--- src/rtl/efi_cfg_bank_if.sv ---
// Register-access bus between the SPI slave and the EFI configuration bank.
// The SPI side (master) issues single-cycle writes and reads; the bank (slave)
// returns registered read data one cycle after the read address.
interface efi_cfg_bank_if;
  logic        wr_en;
  logic [6:0]  wr_addr;
  logic [15:0] wr_data;
  logic [6:0]  rd_addr;
  logic [15:0] rd_data;

  modport master (
    output wr_en,
    output wr_addr,
    output wr_data,
    output rd_addr,
    input  rd_data
  );

  modport slave (
    input  wr_en,
    input  wr_addr,
    input  wr_data,
    input  rd_addr,
    output rd_data
  );
endinterface

--- src/rtl/efi_cfg_bank.sv ---
// EFI configuration/status bank.
// SPI writes land in a shadow set; the shadow is copied to the active set in
// one edge (every cycle while unsynced, otherwise at cycle_start when dirty),
// so the sync/ign/inj drivers only ever see a complete configuration.
// A sequential restoring divider turns the summed tooth period into rpm, and a
// rev limiter with release hysteresis masks the channel enables.
module efi_cfg_bank #(
  parameter int          NUM_IGN      = 4,
  parameter int          NUM_INJ      = 2,
  parameter int unsigned RPM_DIVIDEND = 32'd64_000_000,
  parameter int unsigned REV_HYST     = 32'd200
) (
  input  logic                    clk,
  input  logic                    reset_n,
  efi_cfg_bank_if.slave           bus,
  input  logic                    synced,
  input  logic                    trigger,
  input  logic                    cycle_start,
  input  logic [31:0]             period_sum,
  output logic                    distributor_mode,
  output logic [NUM_IGN-1:0]      en_ign,
  output logic [NUM_INJ-1:0]      en_inj,
  output logic [15:0]             tooth_cnt,
  output logic [15:0]             teeth_missing,
  output logic [15:0]             ign_timing,
  output logic [15:0]             dwell,
  output logic [15:0]             quanta_per_rev,
  output logic [16*NUM_IGN-1:0]   ign_phase_flat,
  output logic [16*NUM_INJ-1:0]   inj_pw_flat,
  output logic [15:0]             rpm,
  output logic                    limiter_active
);

  // Register map layout
  localparam int         IDX_CTRL    = 0;
  localparam int         IDX_TOOTH   = 1;
  localparam int         IDX_MISSING = 2;
  localparam int         IDX_TIMING  = 3;
  localparam int         IDX_DWELL   = 4;
  localparam int         IDX_REVLIM  = 5;
  localparam int         IGN_BASE    = 6;
  localparam int         INJ_BASE    = 6 + NUM_IGN;
  localparam int         NUM_CFG     = 6 + NUM_IGN + NUM_INJ;
  localparam int         IDX_W       = $clog2(NUM_CFG);
  localparam logic [6:0] NUM_CFG_A   = 7'(NUM_CFG);
  localparam logic [6:0] ADDR_SYNCED = 7'h40;
  localparam logic [6:0] ADDR_RPM    = 7'h41;
  localparam logic [6:0] ADDR_STATUS = 7'h42;

  localparam logic [15:0] TOOTH_DEF  = 16'd60;
  localparam logic [15:0] REV_HYST_W = 16'(REV_HYST);
  localparam logic [31:0] DIVIDEND_W = 32'(RPM_DIVIDEND);

  // Power-on value of each configuration register (shadow and active alike).
  function automatic logic [15:0] cfg_default(input int idx);
    logic [15:0] val;
    val = 16'h0000;
    if (idx == IDX_CTRL) begin
      for (int b = 0; b < NUM_IGN; b++) val[b] = 1'b1;
      for (int b = 0; b < NUM_INJ; b++) val[8+b] = 1'b1;
    end else if (idx == IDX_TOOTH) begin
      val = TOOTH_DEF;
    end else if (idx == IDX_MISSING) begin
      val = 16'd2;
    end else if (idx == IDX_TIMING) begin
      val = 16'd342;
    end else if (idx == IDX_DWELL) begin
      val = 16'd342;
    end else if (idx >= IGN_BASE && idx < INJ_BASE) begin
      val = 16'((idx - IGN_BASE) * (15360 / NUM_IGN));
    end else if (idx == INJ_BASE) begin
      val = 16'd2000;
    end else begin
      val = 16'h0000;
    end
    return val;
  endfunction

  typedef enum logic [1:0] {
    DIV_IDLE = 2'd0,
    DIV_RUN  = 2'd1,
    DIV_DONE = 2'd2
  } div_state_e;

  logic [15:0] shadow_r [NUM_CFG];
  logic [15:0] active_r [NUM_CFG];
  logic        dirty_r;
  logic        cfg_wr_s;
  logic        commit_s;
  logic [15:0] rd_next_s;
  logic [15:0] qpr_r;

  div_state_e  state_r;
  div_state_e  state_n_s;
  logic [31:0] div_r;
  logic [31:0] quo_r;
  logic [31:0] rem_r;
  logic [4:0]  cnt_r;
  logic [32:0] rem_shift_s;
  logic [32:0] rem_diff_s;
  logic [31:0] rem_step_s;
  logic [31:0] quo_step_s;
  logic [15:0] rpm_sat_s;
  logic [15:0] rpm_r;
  logic        limiter_r;
  logic [15:0] rev_limit_s;
  logic [15:0] release_thr_s;
  logic        div_busy_s;
  logic        run_ok_s;

  assign cfg_wr_s   = bus.wr_en && (bus.wr_addr < NUM_CFG_A);
  assign commit_s   = !synced || (cycle_start && dirty_r);
  assign div_busy_s = (state_r != DIV_IDLE);
  assign run_ok_s   = synced && !limiter_r;

  // Shadow/active configuration sets and the pending-commit flag.
  always_ff @(posedge clk) begin
    if (!reset_n) begin
      for (int i = 0; i < NUM_CFG; i++) begin
        shadow_r[i] <= cfg_default(i);
        active_r[i] <= cfg_default(i);
      end
      dirty_r <= 1'b0;
    end else begin
      // The commit copies the pre-write shadow; a coincident write stays pending.
      if (commit_s) begin
        for (int i = 0; i < NUM_CFG; i++) active_r[i] <= shadow_r[i];
      end
      if (cfg_wr_s) begin
        shadow_r[bus.wr_addr[IDX_W-1:0]] <= bus.wr_data;
      end
      if (cfg_wr_s) begin
        dirty_r <= 1'b1;
      end else if (commit_s) begin
        dirty_r <= 1'b0;
      end else begin
        dirty_r <= dirty_r;
      end
    end
  end

  // Read mux: shadow for config addresses, live status, zero elsewhere.
  always_comb begin
    rd_next_s = 16'h0000;
    if (bus.rd_addr < NUM_CFG_A) begin
      rd_next_s = shadow_r[bus.rd_addr[IDX_W-1:0]];
    end else begin
      case (bus.rd_addr)
        ADDR_SYNCED: rd_next_s = {15'b0, synced};
        ADDR_RPM:    rd_next_s = rpm;
        ADDR_STATUS: rd_next_s = {13'b0, div_busy_s, dirty_r, limiter_r};
        default:     rd_next_s = 16'h0000;
      endcase
    end
  end

  // Registered read data.
  always_ff @(posedge clk) begin
    if (!reset_n) begin
      bus.rd_data <= 16'h0000;
    end else begin
      bus.rd_data <= rd_next_s;
    end
  end

  // Quanta per revolution follows the active tooth count (tooth_cnt * 256).
  always_ff @(posedge clk) begin
    if (!reset_n) begin
      qpr_r <= {TOOTH_DEF[7:0], 8'h00};
    end else begin
      qpr_r <= {active_r[IDX_TOOTH][7:0], 8'h00};
    end
  end

  // Divider next-state logic.
  always_comb begin
    state_n_s = state_r;
    case (state_r)
      DIV_IDLE: begin
        if (trigger) state_n_s = DIV_RUN;
        else         state_n_s = DIV_IDLE;
      end
      DIV_RUN: begin
        if (cnt_r == 5'd31) state_n_s = DIV_DONE;
        else                state_n_s = DIV_RUN;
      end
      DIV_DONE: state_n_s = DIV_IDLE;
      default:  state_n_s = DIV_IDLE;
    endcase
  end

  // Divider state register.
  always_ff @(posedge clk) begin
    if (!reset_n) begin
      state_r <= DIV_IDLE;
    end else begin
      state_r <= state_n_s;
    end
  end

  // One restoring-division step; a zero divisor yields an all-ones quotient.
  always_comb begin
    rem_shift_s = {rem_r, quo_r[31]};
    rem_diff_s  = rem_shift_s - {1'b0, div_r};
    if (rem_shift_s >= {1'b0, div_r}) begin
      rem_step_s = rem_diff_s[31:0];
      quo_step_s = {quo_r[30:0], 1'b1};
    end else begin
      rem_step_s = rem_shift_s[31:0];
      quo_step_s = {quo_r[30:0], 1'b0};
    end
    if (quo_r[31:16] != 16'h0000) rpm_sat_s = 16'hFFFF;
    else                          rpm_sat_s = quo_r[15:0];
  end

  // Divider datapath and rpm result register.
  always_ff @(posedge clk) begin
    if (!reset_n) begin
      div_r <= 32'h0000_0000;
      quo_r <= 32'h0000_0000;
      rem_r <= 32'h0000_0000;
      cnt_r <= 5'd0;
      rpm_r <= 16'h0000;
    end else begin
      case (state_r)
        DIV_IDLE: begin
          if (trigger) begin
            div_r <= period_sum;
            quo_r <= DIVIDEND_W;
            rem_r <= 32'h0000_0000;
            cnt_r <= 5'd0;
          end
        end
        DIV_RUN: begin
          rem_r <= rem_step_s;
          quo_r <= quo_step_s;
          cnt_r <= cnt_r + 5'd1;
        end
        DIV_DONE: rpm_r <= rpm_sat_s;
        default:  cnt_r <= 5'd0;
      endcase
    end
  end

  // Limiter release threshold, floored at zero.
  always_comb begin
    rev_limit_s = active_r[IDX_REVLIM];
    if (rev_limit_s > REV_HYST_W) release_thr_s = rev_limit_s - REV_HYST_W;
    else                          release_thr_s = 16'h0000;
  end

  // Rev limiter, re-evaluated whenever a new rpm value is loaded.
  always_ff @(posedge clk) begin
    if (!reset_n) begin
      limiter_r <= 1'b0;
    end else if (!synced) begin
      limiter_r <= 1'b0;
    end else if (state_r == DIV_DONE) begin
      if (rev_limit_s == 16'h0000)      limiter_r <= 1'b0;
      else if (rpm_sat_s >= rev_limit_s) limiter_r <= 1'b1;
      else if (rpm_sat_s < release_thr_s) limiter_r <= 1'b0;
      else                               limiter_r <= limiter_r;
    end else begin
      limiter_r <= limiter_r;
    end
  end

  assign distributor_mode = active_r[IDX_CTRL][15];
  assign en_ign           = active_r[IDX_CTRL][NUM_IGN-1:0] & {NUM_IGN{run_ok_s}};
  assign en_inj           = active_r[IDX_CTRL][8+NUM_INJ-1:8] & {NUM_INJ{run_ok_s}};
  assign tooth_cnt        = active_r[IDX_TOOTH];
  assign teeth_missing    = active_r[IDX_MISSING];
  assign ign_timing       = active_r[IDX_TIMING];
  assign dwell            = active_r[IDX_DWELL];
  assign quanta_per_rev   = qpr_r;
  assign rpm              = synced ? rpm_r : 16'h0000;
  assign limiter_active   = limiter_r;

  genvar gi;
  generate
    for (gi = 0; gi < NUM_IGN; gi++) begin : g_ign
      assign ign_phase_flat[16*gi +: 16] = active_r[IGN_BASE+gi];
    end
    for (gi = 0; gi < NUM_INJ; gi++) begin : g_inj
      assign inj_pw_flat[16*gi +: 16] = active_r[INJ_BASE+gi];
    end
  endgenerate

endmodule
--- src/flat_wrapper.sv ---
// flat-port wrapper written by rule: the top's interface ports become plain ports
module efi_cfg_bank_flat 
#(
  parameter int          NUM_IGN      = 4,
  parameter int          NUM_INJ      = 2,
  parameter int unsigned RPM_DIVIDEND = 32'd64_000_000,
  parameter int unsigned REV_HYST     = 32'd200
)
  (clk, reset_n, synced, trigger, cycle_start, period_sum, distributor_mode, en_ign, en_inj, tooth_cnt, teeth_missing, ign_timing, dwell, quanta_per_rev, ign_phase_flat, inj_pw_flat, rpm, limiter_active, bus_wr_en, bus_wr_addr, bus_wr_data, bus_rd_addr, bus_rd_data);
  efi_cfg_bank_if bus_i ();
  input  logic clk;
  input  logic reset_n;
  input  logic synced;
  input  logic trigger;
  input  logic cycle_start;
  input  logic [31:0] period_sum;
  output logic distributor_mode;
  output logic [NUM_IGN-1:0] en_ign;
  output logic [NUM_INJ-1:0] en_inj;
  output logic [15:0] tooth_cnt;
  output logic [15:0] teeth_missing;
  output logic [15:0] ign_timing;
  output logic [15:0] dwell;
  output logic [15:0] quanta_per_rev;
  output logic [16*NUM_IGN-1:0] ign_phase_flat;
  output logic [16*NUM_INJ-1:0] inj_pw_flat;
  output logic [15:0] rpm;
  output logic limiter_active;
  input wire logic [$bits(bus_i.wr_en)-1:0] bus_wr_en;
  input wire logic [$bits(bus_i.wr_addr)-1:0] bus_wr_addr;
  input wire logic [$bits(bus_i.wr_data)-1:0] bus_wr_data;
  input wire logic [$bits(bus_i.rd_addr)-1:0] bus_rd_addr;
  output wire logic [$bits(bus_i.rd_data)-1:0] bus_rd_data;
  assign bus_i.wr_en = bus_wr_en;
  assign bus_i.wr_addr = bus_wr_addr;
  assign bus_i.wr_data = bus_wr_data;
  assign bus_i.rd_addr = bus_rd_addr;
  assign bus_rd_data = bus_i.rd_data;
  efi_cfg_bank #(.NUM_IGN(NUM_IGN), .NUM_INJ(NUM_INJ), .RPM_DIVIDEND(RPM_DIVIDEND), .REV_HYST(REV_HYST)) u_core (.clk(clk), .reset_n(reset_n), .bus(bus_i), .synced(synced), .trigger(trigger), .cycle_start(cycle_start), .period_sum(period_sum), .distributor_mode(distributor_mode), .en_ign(en_ign), .en_inj(en_inj), .tooth_cnt(tooth_cnt), .teeth_missing(teeth_missing), .ign_timing(ign_timing), .dwell(dwell), .quanta_per_rev(quanta_per_rev), .ign_phase_flat(ign_phase_flat), .inj_pw_flat(inj_pw_flat), .rpm(rpm), .limiter_active(limiter_active));
endmodule
--- config.mk ---
export PLATFORM = ihp-sg13g2
export DESIGN_NAME = efi_cfg_bank_flat
export DESIGN_NICKNAME = d
export VERILOG_FILES = /design/src/rtl/efi_cfg_bank_if.sv /design/src/rtl/efi_cfg_bank.sv /design/src/flat_wrapper.sv
export SDC_FILE = /design/constraint.sdc
export NUM_CORES = 1
export LEC_CHECK = 0
export ABC_AREA = 1
export ABC_CLOCK_PERIOD_IN_PS = 6430
export BUFFER_PORTS_ARGS = -buffer_cell sg13g2_buf_2
export CORE_MARGIN = 18
export CORE_UTILIZATION = 48
export CTS_CLUSTER_DIAMETER = 120
export DETAILED_ROUTE_END_ITERATION = 8
export PLACE_DENSITY = 0.7
export RECOVER_POWER = 50
export SLEW_MARGIN = 30
export SYNTH_ARGS = -nofsm -noshare
export SYNTH_HDL_FRONTEND = slang
export SYNTH_SLANG_ARGS = --single-unit
export TNS_END_PERCENT = 1
--- constraint.sdc ---
create_clock -name clk -period 6.43 [get_ports clk]
set_input_delay 1.929 -clock clk [delete_from_list [all_inputs] [get_ports clk]]
set_output_delay 1.929 -clock clk [all_outputs]
set_load 0.01 [all_outputs]
==> results.md, run 1 <==
- Outcome: complete, but fails checks
- Failing checks: fanout limit
- Most common cell in the synthesized netlist: dfrbpq_1
- Multi-input gate area: 15000 um^2
- First DRT Iteration DRCs: 1261
- Worst reg2reg endpoint: u_core.rem_r[10]
- Tap Count: 0
- # hold bufs at CTS: 0
- Slew @ Worst Pin: 537 ps
- Syn Inst Count: 3006
- Maximum VDD drop: 6870 uV
- Critical Path End Type: output pin
- Number of synthesized register bits: 520
- Root buffer cell: buf_16
- Crit-path cells: buf_1 -> buf_1 -> nand2b_1 -> nor2_1 -> buf_2
- Vias in the first global route: 21019
- Layout Utilization: 0.581
- Top Metal Used: Metal5
- CP dominant cell by count: buf_1
- CP arrival: 2580 ps
- Num CTS Buffers: 82
- Worst setup SP type: input pin
- Flop-to-flop setup slack: 2860 ps
- Post-CTS setup buffers: 0
- CP max-delay cell: nand2b_1
- PD cells: 145 nW/um^2
- Ys flop type: dfrbpq_1
- Post-DRT Antenna Nets: 0
- Drt drc: 0
- Setup TNS: 0 ps
- Total global routing track utilization: 0.116
- Hold Path Depth: 2
- WP buf/inv: 3
- Final number of setup-violating endpoints: 0
- Worst-skew pair later-pin latency: 340 ps
- Antenna fix cells: 0
- Hold Path Sink: u_core.active_r[0][43]
- CTS sink cnt: 520
- Number of port buffers: 275
- Tcrit/Tclk final: 0.702
- Hold Crit Class: flip-flop to flip-flop
- WL final: 107000 um
- LEAKAGE: 2740 nW
- CP max FO: 7
- RSZ-0062 raised after global routing: no
- Via count: 21061
- Final Hold Fails: 0
- Critical path class: input pin to output pin
- Commonest cells post-synth: 520 x dfrbpq_1, 510 x nand2_1, 475 x o21ai_1
- DP Wirelength: 86000 um
- Clock Skews: 11.7 ps
- Chip height: 344 um
- Metal3 routed WL: 49400 um
- Pins Over Slew Limit: 0
- CTS tree: done
- Pwr Total: 7.92 mW
- # rows: 81
- DIE WIDTH: 344 um
- Max cap viols: 0
- Synth Warn #: 4
- Area contributors post-synth: dfrbpq_1 56%, o21ai_1 9.4%, nand2_1 8.1%, buf_1 5.4%, inv_1 4.9%
- Area leader, netlist: dfrbpq_1
- Fin nets: 3826
- H-tree levels: 4
- Vias/cell: 5.58
- Netlist cell types: 30
- Ports: 284
- Layout overhead on the synthesized area: 19.9%
- Share of layout cells above drive strength 1: 0.0562
- Storage cell area: 25500 um^2
- Drt first pass iters: 5
- CP max stage delay: 180 ps
- Required time worst endpoint: 4500 ps
- Worst r2r src: u_core.quo_r[31]
- Routability cong.: 0.533
- GRT overflow: 0
- First-pass GRT wire length: 155000 um
- Rel. slew slack: 0.786
- Pin count of the biggest net entering global routing: 17
- Sequential area share after synthesis: 0.558
- CTS resizes: 0
- Metal4 wire len: 5370 um
- Mapped Area: 45600 um^2
- Min Tclk post-route: 4510 ps
- Fill cells: 5172
- Worst hold path startpoint: u_core.active_r[0][43]
- Metal2 Wirelength: 51600 um
- CORE AREA: 94200 um^2
- Design Area, Final: 54700 um^2
- Post-synth top area share: 0.558
- CP top delay family: buffers and inverters
- Fmax: 0.222 GHz
- Hold_ws: 284 ps
- Max clock buf depth: 3
- Die area: 119000 um^2
- Register-to-Register Path Depth: 38
- Post-Place Cell Area: 50700 um^2
- Clk pin slew, worst setup/hold paths: 20 ps
- Max-fanout violation count: 1
- Initial antenna violation count: 0
- Initial core utilization: 0.485
- Syn Area/Cell: 15.2 um^2
- WL/cell: 28.3 um
==> routing by layer <==
| layer | track usage | vias up |
|---|---|---|
| Metal1 | - | 10997 |
| Metal2 | 0.268 | 9444 |
| Metal3 | 0.195 | 595 |
| Metal4 | 0.00588 | 25 |
| Metal5 | 0.000492 | - |
==> worst min-delay path: stages (launching register included) <==
cell and delay, ps:
dfrbpq_1 170, nand2_1 40, o21ai_1 40
==> through the flow <==
| step | instances | worst slack, ps |
|---|---|---|
| 2_1_floorplan | 3532 | 2000 |
| 3_3_place_gp | 3674 | 1980 |
| 3_5_place_dp | 3674 | 1970 |
| 4_1_cts | 3771 | 1970 |
| 5_1_grt | 3771 | 1830 |
| 6_report | 3771 | 1920 |
==> where the power goes <==
part | switching (mW) | internal [mW] | total, mW
Combinational | 0.251 | 0.0848 | 0.336
Sequential | 0.0130 | 4.34 | 4.36
Clock | 1.03 | 2.19 | 3.22
==> sequential cells by signal, indices dropped and copies added, names as in the netlist, 2 cells and up <==
| name | count |
|---|---|
| u_core.active_r | 183 |
| u_core.bus.rd_data | 16 |
| u_core.cnt_r | 5 |
| u_core.div_r | 32 |
| u_core.quanta_per_rev | 8 |
| u_core.quo_r | 32 |
| u_core.rem_r | 32 |
| u_core.rpm_r | 16 |
| u_core.shadow_r | 192 |
| u_core.state_r | 2 |
==> layout make-up <==
type,instances,share of cell area
sequential,520,0.465
multi-input combinational,1715,0.274
clock buffer,97,0.0804
tie,528,0.0700
timing repair buffer,499,0.0690
inverter,412,0.0412
==> how the worst max path moves through the flow <==
stage | start | to | slack, ps | depth (start not counted)
finish | synced | en_inj[1] | 1920 | 5
detailed placement | synced | rpm[7] | 1970 | 5
global route | synced | en_ign[3] | 1830 | 5
CTS | synced | rpm[7] | 1970 | 5
floorplan | synced | en_ign[0] | 2000 | 5
global placement | synced | rpm[5] | 1980 | 5
==> layout by cell type (no fill, tap or decap), types with 18 or more instances in the layout <==
master      n
nand2b_1   28
nor2_1    161
tiehi     520
inv_1     410
dfrbpq_1  520
buf_1     413
a221oi_1   23
buf_2      86
nor2b_1    21
buf_16     97
nand2_1   522
nor3_1     18
nand3_1    50
xnor2_1    29
a22oi_1   139
o21ai_1   475
a21oi_1   194
==> logic make-up (layout without fill, tap and decap cells) <==
logic type	Yosys count	in the layout	share of synthesized area
simple gates	842	842	0.143
compound gates	835	835	0.174
buf+inv	769	1008	0.112
flops	520	520	0.558
xor+xnor	38	38	0.0121
other cells	2	528	0.000318
Power figures use the tool's default switching activity.
==> run 2: changes to the inputs <==
--- a/config.mk
+++ b/config.mk
@@ -6,13 +6,13 @@
 export NUM_CORES = 1
 export LEC_CHECK = 0
 export ABC_AREA = 1
-export ABC_CLOCK_PERIOD_IN_PS = 6430
+export ABC_CLOCK_PERIOD_IN_PS = 3900
 export BUFFER_PORTS_ARGS = -buffer_cell sg13g2_buf_2
 export CORE_MARGIN = 18
 export CORE_UTILIZATION = 48
 export CTS_CLUSTER_DIAMETER = 120
 export DETAILED_ROUTE_END_ITERATION = 8
-export PLACE_DENSITY = 0.7
+export PLACE_DENSITY = 0.72
 export RECOVER_POWER = 50
 export SLEW_MARGIN = 30
 export SYNTH_ARGS = -nofsm -noshare
==> constraint.sdc (replaced) <==
create_clock -name clk -period 3.9 [get_ports clk]
set_input_delay 1.17 -clock clk [delete_from_list [all_inputs] [get_ports clk]]
set_output_delay 1.17 -clock clk [all_outputs]
set_load 0.01 [all_outputs]
==> run 2 against run 1 <==
Net effect: the flow still finishes with violations (fanout limit); clock skew up 9.3 ps; power up 65%; highest routed layer unchanged; critical path depth up 1; sequential power up 65%; critical endpoint is now rpm[2]; critical path type unchanged.
==> results.md, run 2 (same netlist as run 1, synthesis figures left out) <==
- Layout overhead on the synthesized area: 20.1%
- Total global routing track utilization: 0.116 (+0.000668)
- Rel. slew slack: 0.820 (+0.0341)
- Most flops, register: u_core.shadow_r
- CTS sink cnt: 520 (unchanged)
- Clock Skews: 21.0 ps (+9.30 ps)
- WL final: 108000 um (+1.0%)
- CTS tree: done
- Tcrit/Tclk final: 0.826
- DIE WIDTH: 344 um (unchanged)
- Multi-input gate area: 15000 um^2 (+0.31%)
- CP arrival: 2050 ps (-530 ps)
- CTS resizes: 0 (unchanged)
- Commonest non-fill, non-tap cells in the layout: 520 x dfrbpq_1, 520 x tiehi, 510 x nand2_1
- WL/cell: 28.5 um (+0.88%)
- Antenna fix cells: 0 (unchanged)
- # rows: 81 (unchanged)
- Worst-skew pair later-pin latency: 340 ps (about the same)
- Critical Path End Type: output pin
- Failing checks: fanout limit
- Number of port buffers: 275 (unchanged)
- # hold bufs at CTS: 0 (unchanged)
- Root buffer cell: buf_16
- Max cap viols: 0 (unchanged)
- Drt drc: 0 (unchanged)
- Metal4 wire len: 5350 um (-0.43%)
- Maximum VDD drop: 10700 uV (+56%)
- Metal2 Wirelength: 52000 um (+0.94%)
- Outcome: complete, but fails checks
- Post-CTS setup buffers: 0 (unchanged)
- Pin count of the biggest net entering global routing: 17 (unchanged)
- RSZ-0062 raised after global routing: no
- Metal3 routed WL: 50000 um (+1.4%)
- LEAKAGE: 2750 nW (+0.43%)
- Pins Over Slew Limit: 0 (unchanged)
- Final number of setup-violating endpoints: 0 (unchanged)
- Fin nets: 3831 (+0.13%)
- Clk pin slew, worst setup/hold paths: 20 ps (about the same)
- CORE AREA: 94200 um^2 (unchanged)
- Max clock buf depth: 3 (unchanged)
- Die area: 119000 um^2 (unchanged)
- CP max stage delay: 280 ps (+100 ps)
- PD cells: 238 nW/um^2 (+65%)
- Final cell count without fillers: 3776 (+0.13%)
- Hold Crit Class: flip-flop to flip-flop
- Max-fanout violation count: 1 (unchanged)
- Required time worst endpoint: 2730 ps (-1770 ps)
- Min Tclk post-route: 3220 ps
- GRT overflow: 0 (unchanged)
- DP Wirelength: 85800 um (-0.19%)
- Setup TNS: 0 ps (unchanged)
- Vias/cell: 5.66 (+1.3%)
- Pwr Total: 13.1 mW (+65%)
- Largest registers: u_core.shadow_r: 192 flops, u_core.active_r: 183 flops
- Vias in the first global route: 21235 (+1.0%)
- Initial core utilization: 0.485 (unchanged)
- Slew @ Worst Pin: 451 ps (-85.6 ps)
- Routability cong.: 0.558 (+4.6%)
- Final Hold Fails: 0 (unchanged)
- Ports: 284 (unchanged)
- Crit-path cells: buf_1 -> buf_1 -> buf_1 -> nand2_1 -> inv_1 -> buf_2
- First-pass GRT wire length: 156000 um (+0.44%)
- Critical path class: input pin to output pin
- Fmax: 0.310 GHz
- Chip height: 344 um (unchanged)
- Num CTS Buffers: 82 (unchanged)
- CP max-delay cell: buf_1
- CP max FO: 8 (+1)
- Storage cell area: 25500 um^2 (unchanged)
- Largest register FFs: 192 (unchanged)
- CP dominant cell by count: buf_1
- H-tree levels: 4 (unchanged)
- Fill cells: 5120 (-1.0%)
- Share of layout cells above drive strength 1: 0.0596 (+0.00337)
- Post-DRT Antenna Nets: 0 (unchanged)
- First DRT Iteration DRCs: 1439 (+14%)
- Layout Utilization: 0.582 (+0.000886)
- Tap Count: 0 (unchanged)
- Top Metal Used: Metal5
- Placed insts: 3679 (+0.14%)
- Worst setup SP type: input pin
- Initial antenna violation count: 0 (unchanged)
- Drt first pass iters: 5 (unchanged)
- Via count: 21368 (+1.5%)
[run 2: routing by layer]
metal	up-vias	track usage
Metal1	11000	-
Metal4	24	0.00702
Metal3	659	0.198
Metal2	9685	0.266
Metal5	-	0.000868
[run 2: final cells by class]
class	count	area share
clock buffers	97	0.0803
flip-flops and latches	520	0.465
repair buffers	504	0.0696
inverters	412	0.0411
multi-input cells	1715	0.274
tie cells	528	0.0699
[run 2: power by group]
part,switching (mW),internal [mW]
logic,0.420,0.141
clock network,1.70,3.61
registers,0.0222,7.16
[run 2: path summary, 6_finish.rpt]
kind / start / endpoint / slack [ps] / cells past startpoint
max: synced / rpm[2] / 680 / 6
min: u_core.active_r[0][182] / u_core.active_r[0][182] / 280 / 2
max reg2reg: u_core.quo_r[31] / u_core.rem_r[13] / 690 / 36
min reg2reg: u_core.active_r[0][182] / u_core.active_r[0][182] / 280 / 2
[run 2: per-stage QoR]
stage | area [um^2] | setup slack, ps | hold WS, ps
2_1_floorplan | 49500 | 986 | 260
3_3_place_gp | 50800 | 714 | 276
3_5_place_dp | 50800 | 734 | 281
4_1_cts | 55200 | 700 | 286
5_1_grt | 54800 | 397 | 238
6_report | 54800 | 679 | 283
[run 2: critical path, delay by kind of cell]
kind,cells,cell delay (ps)
buffers and inverters,5,790
and+or+nand+nor,1,90
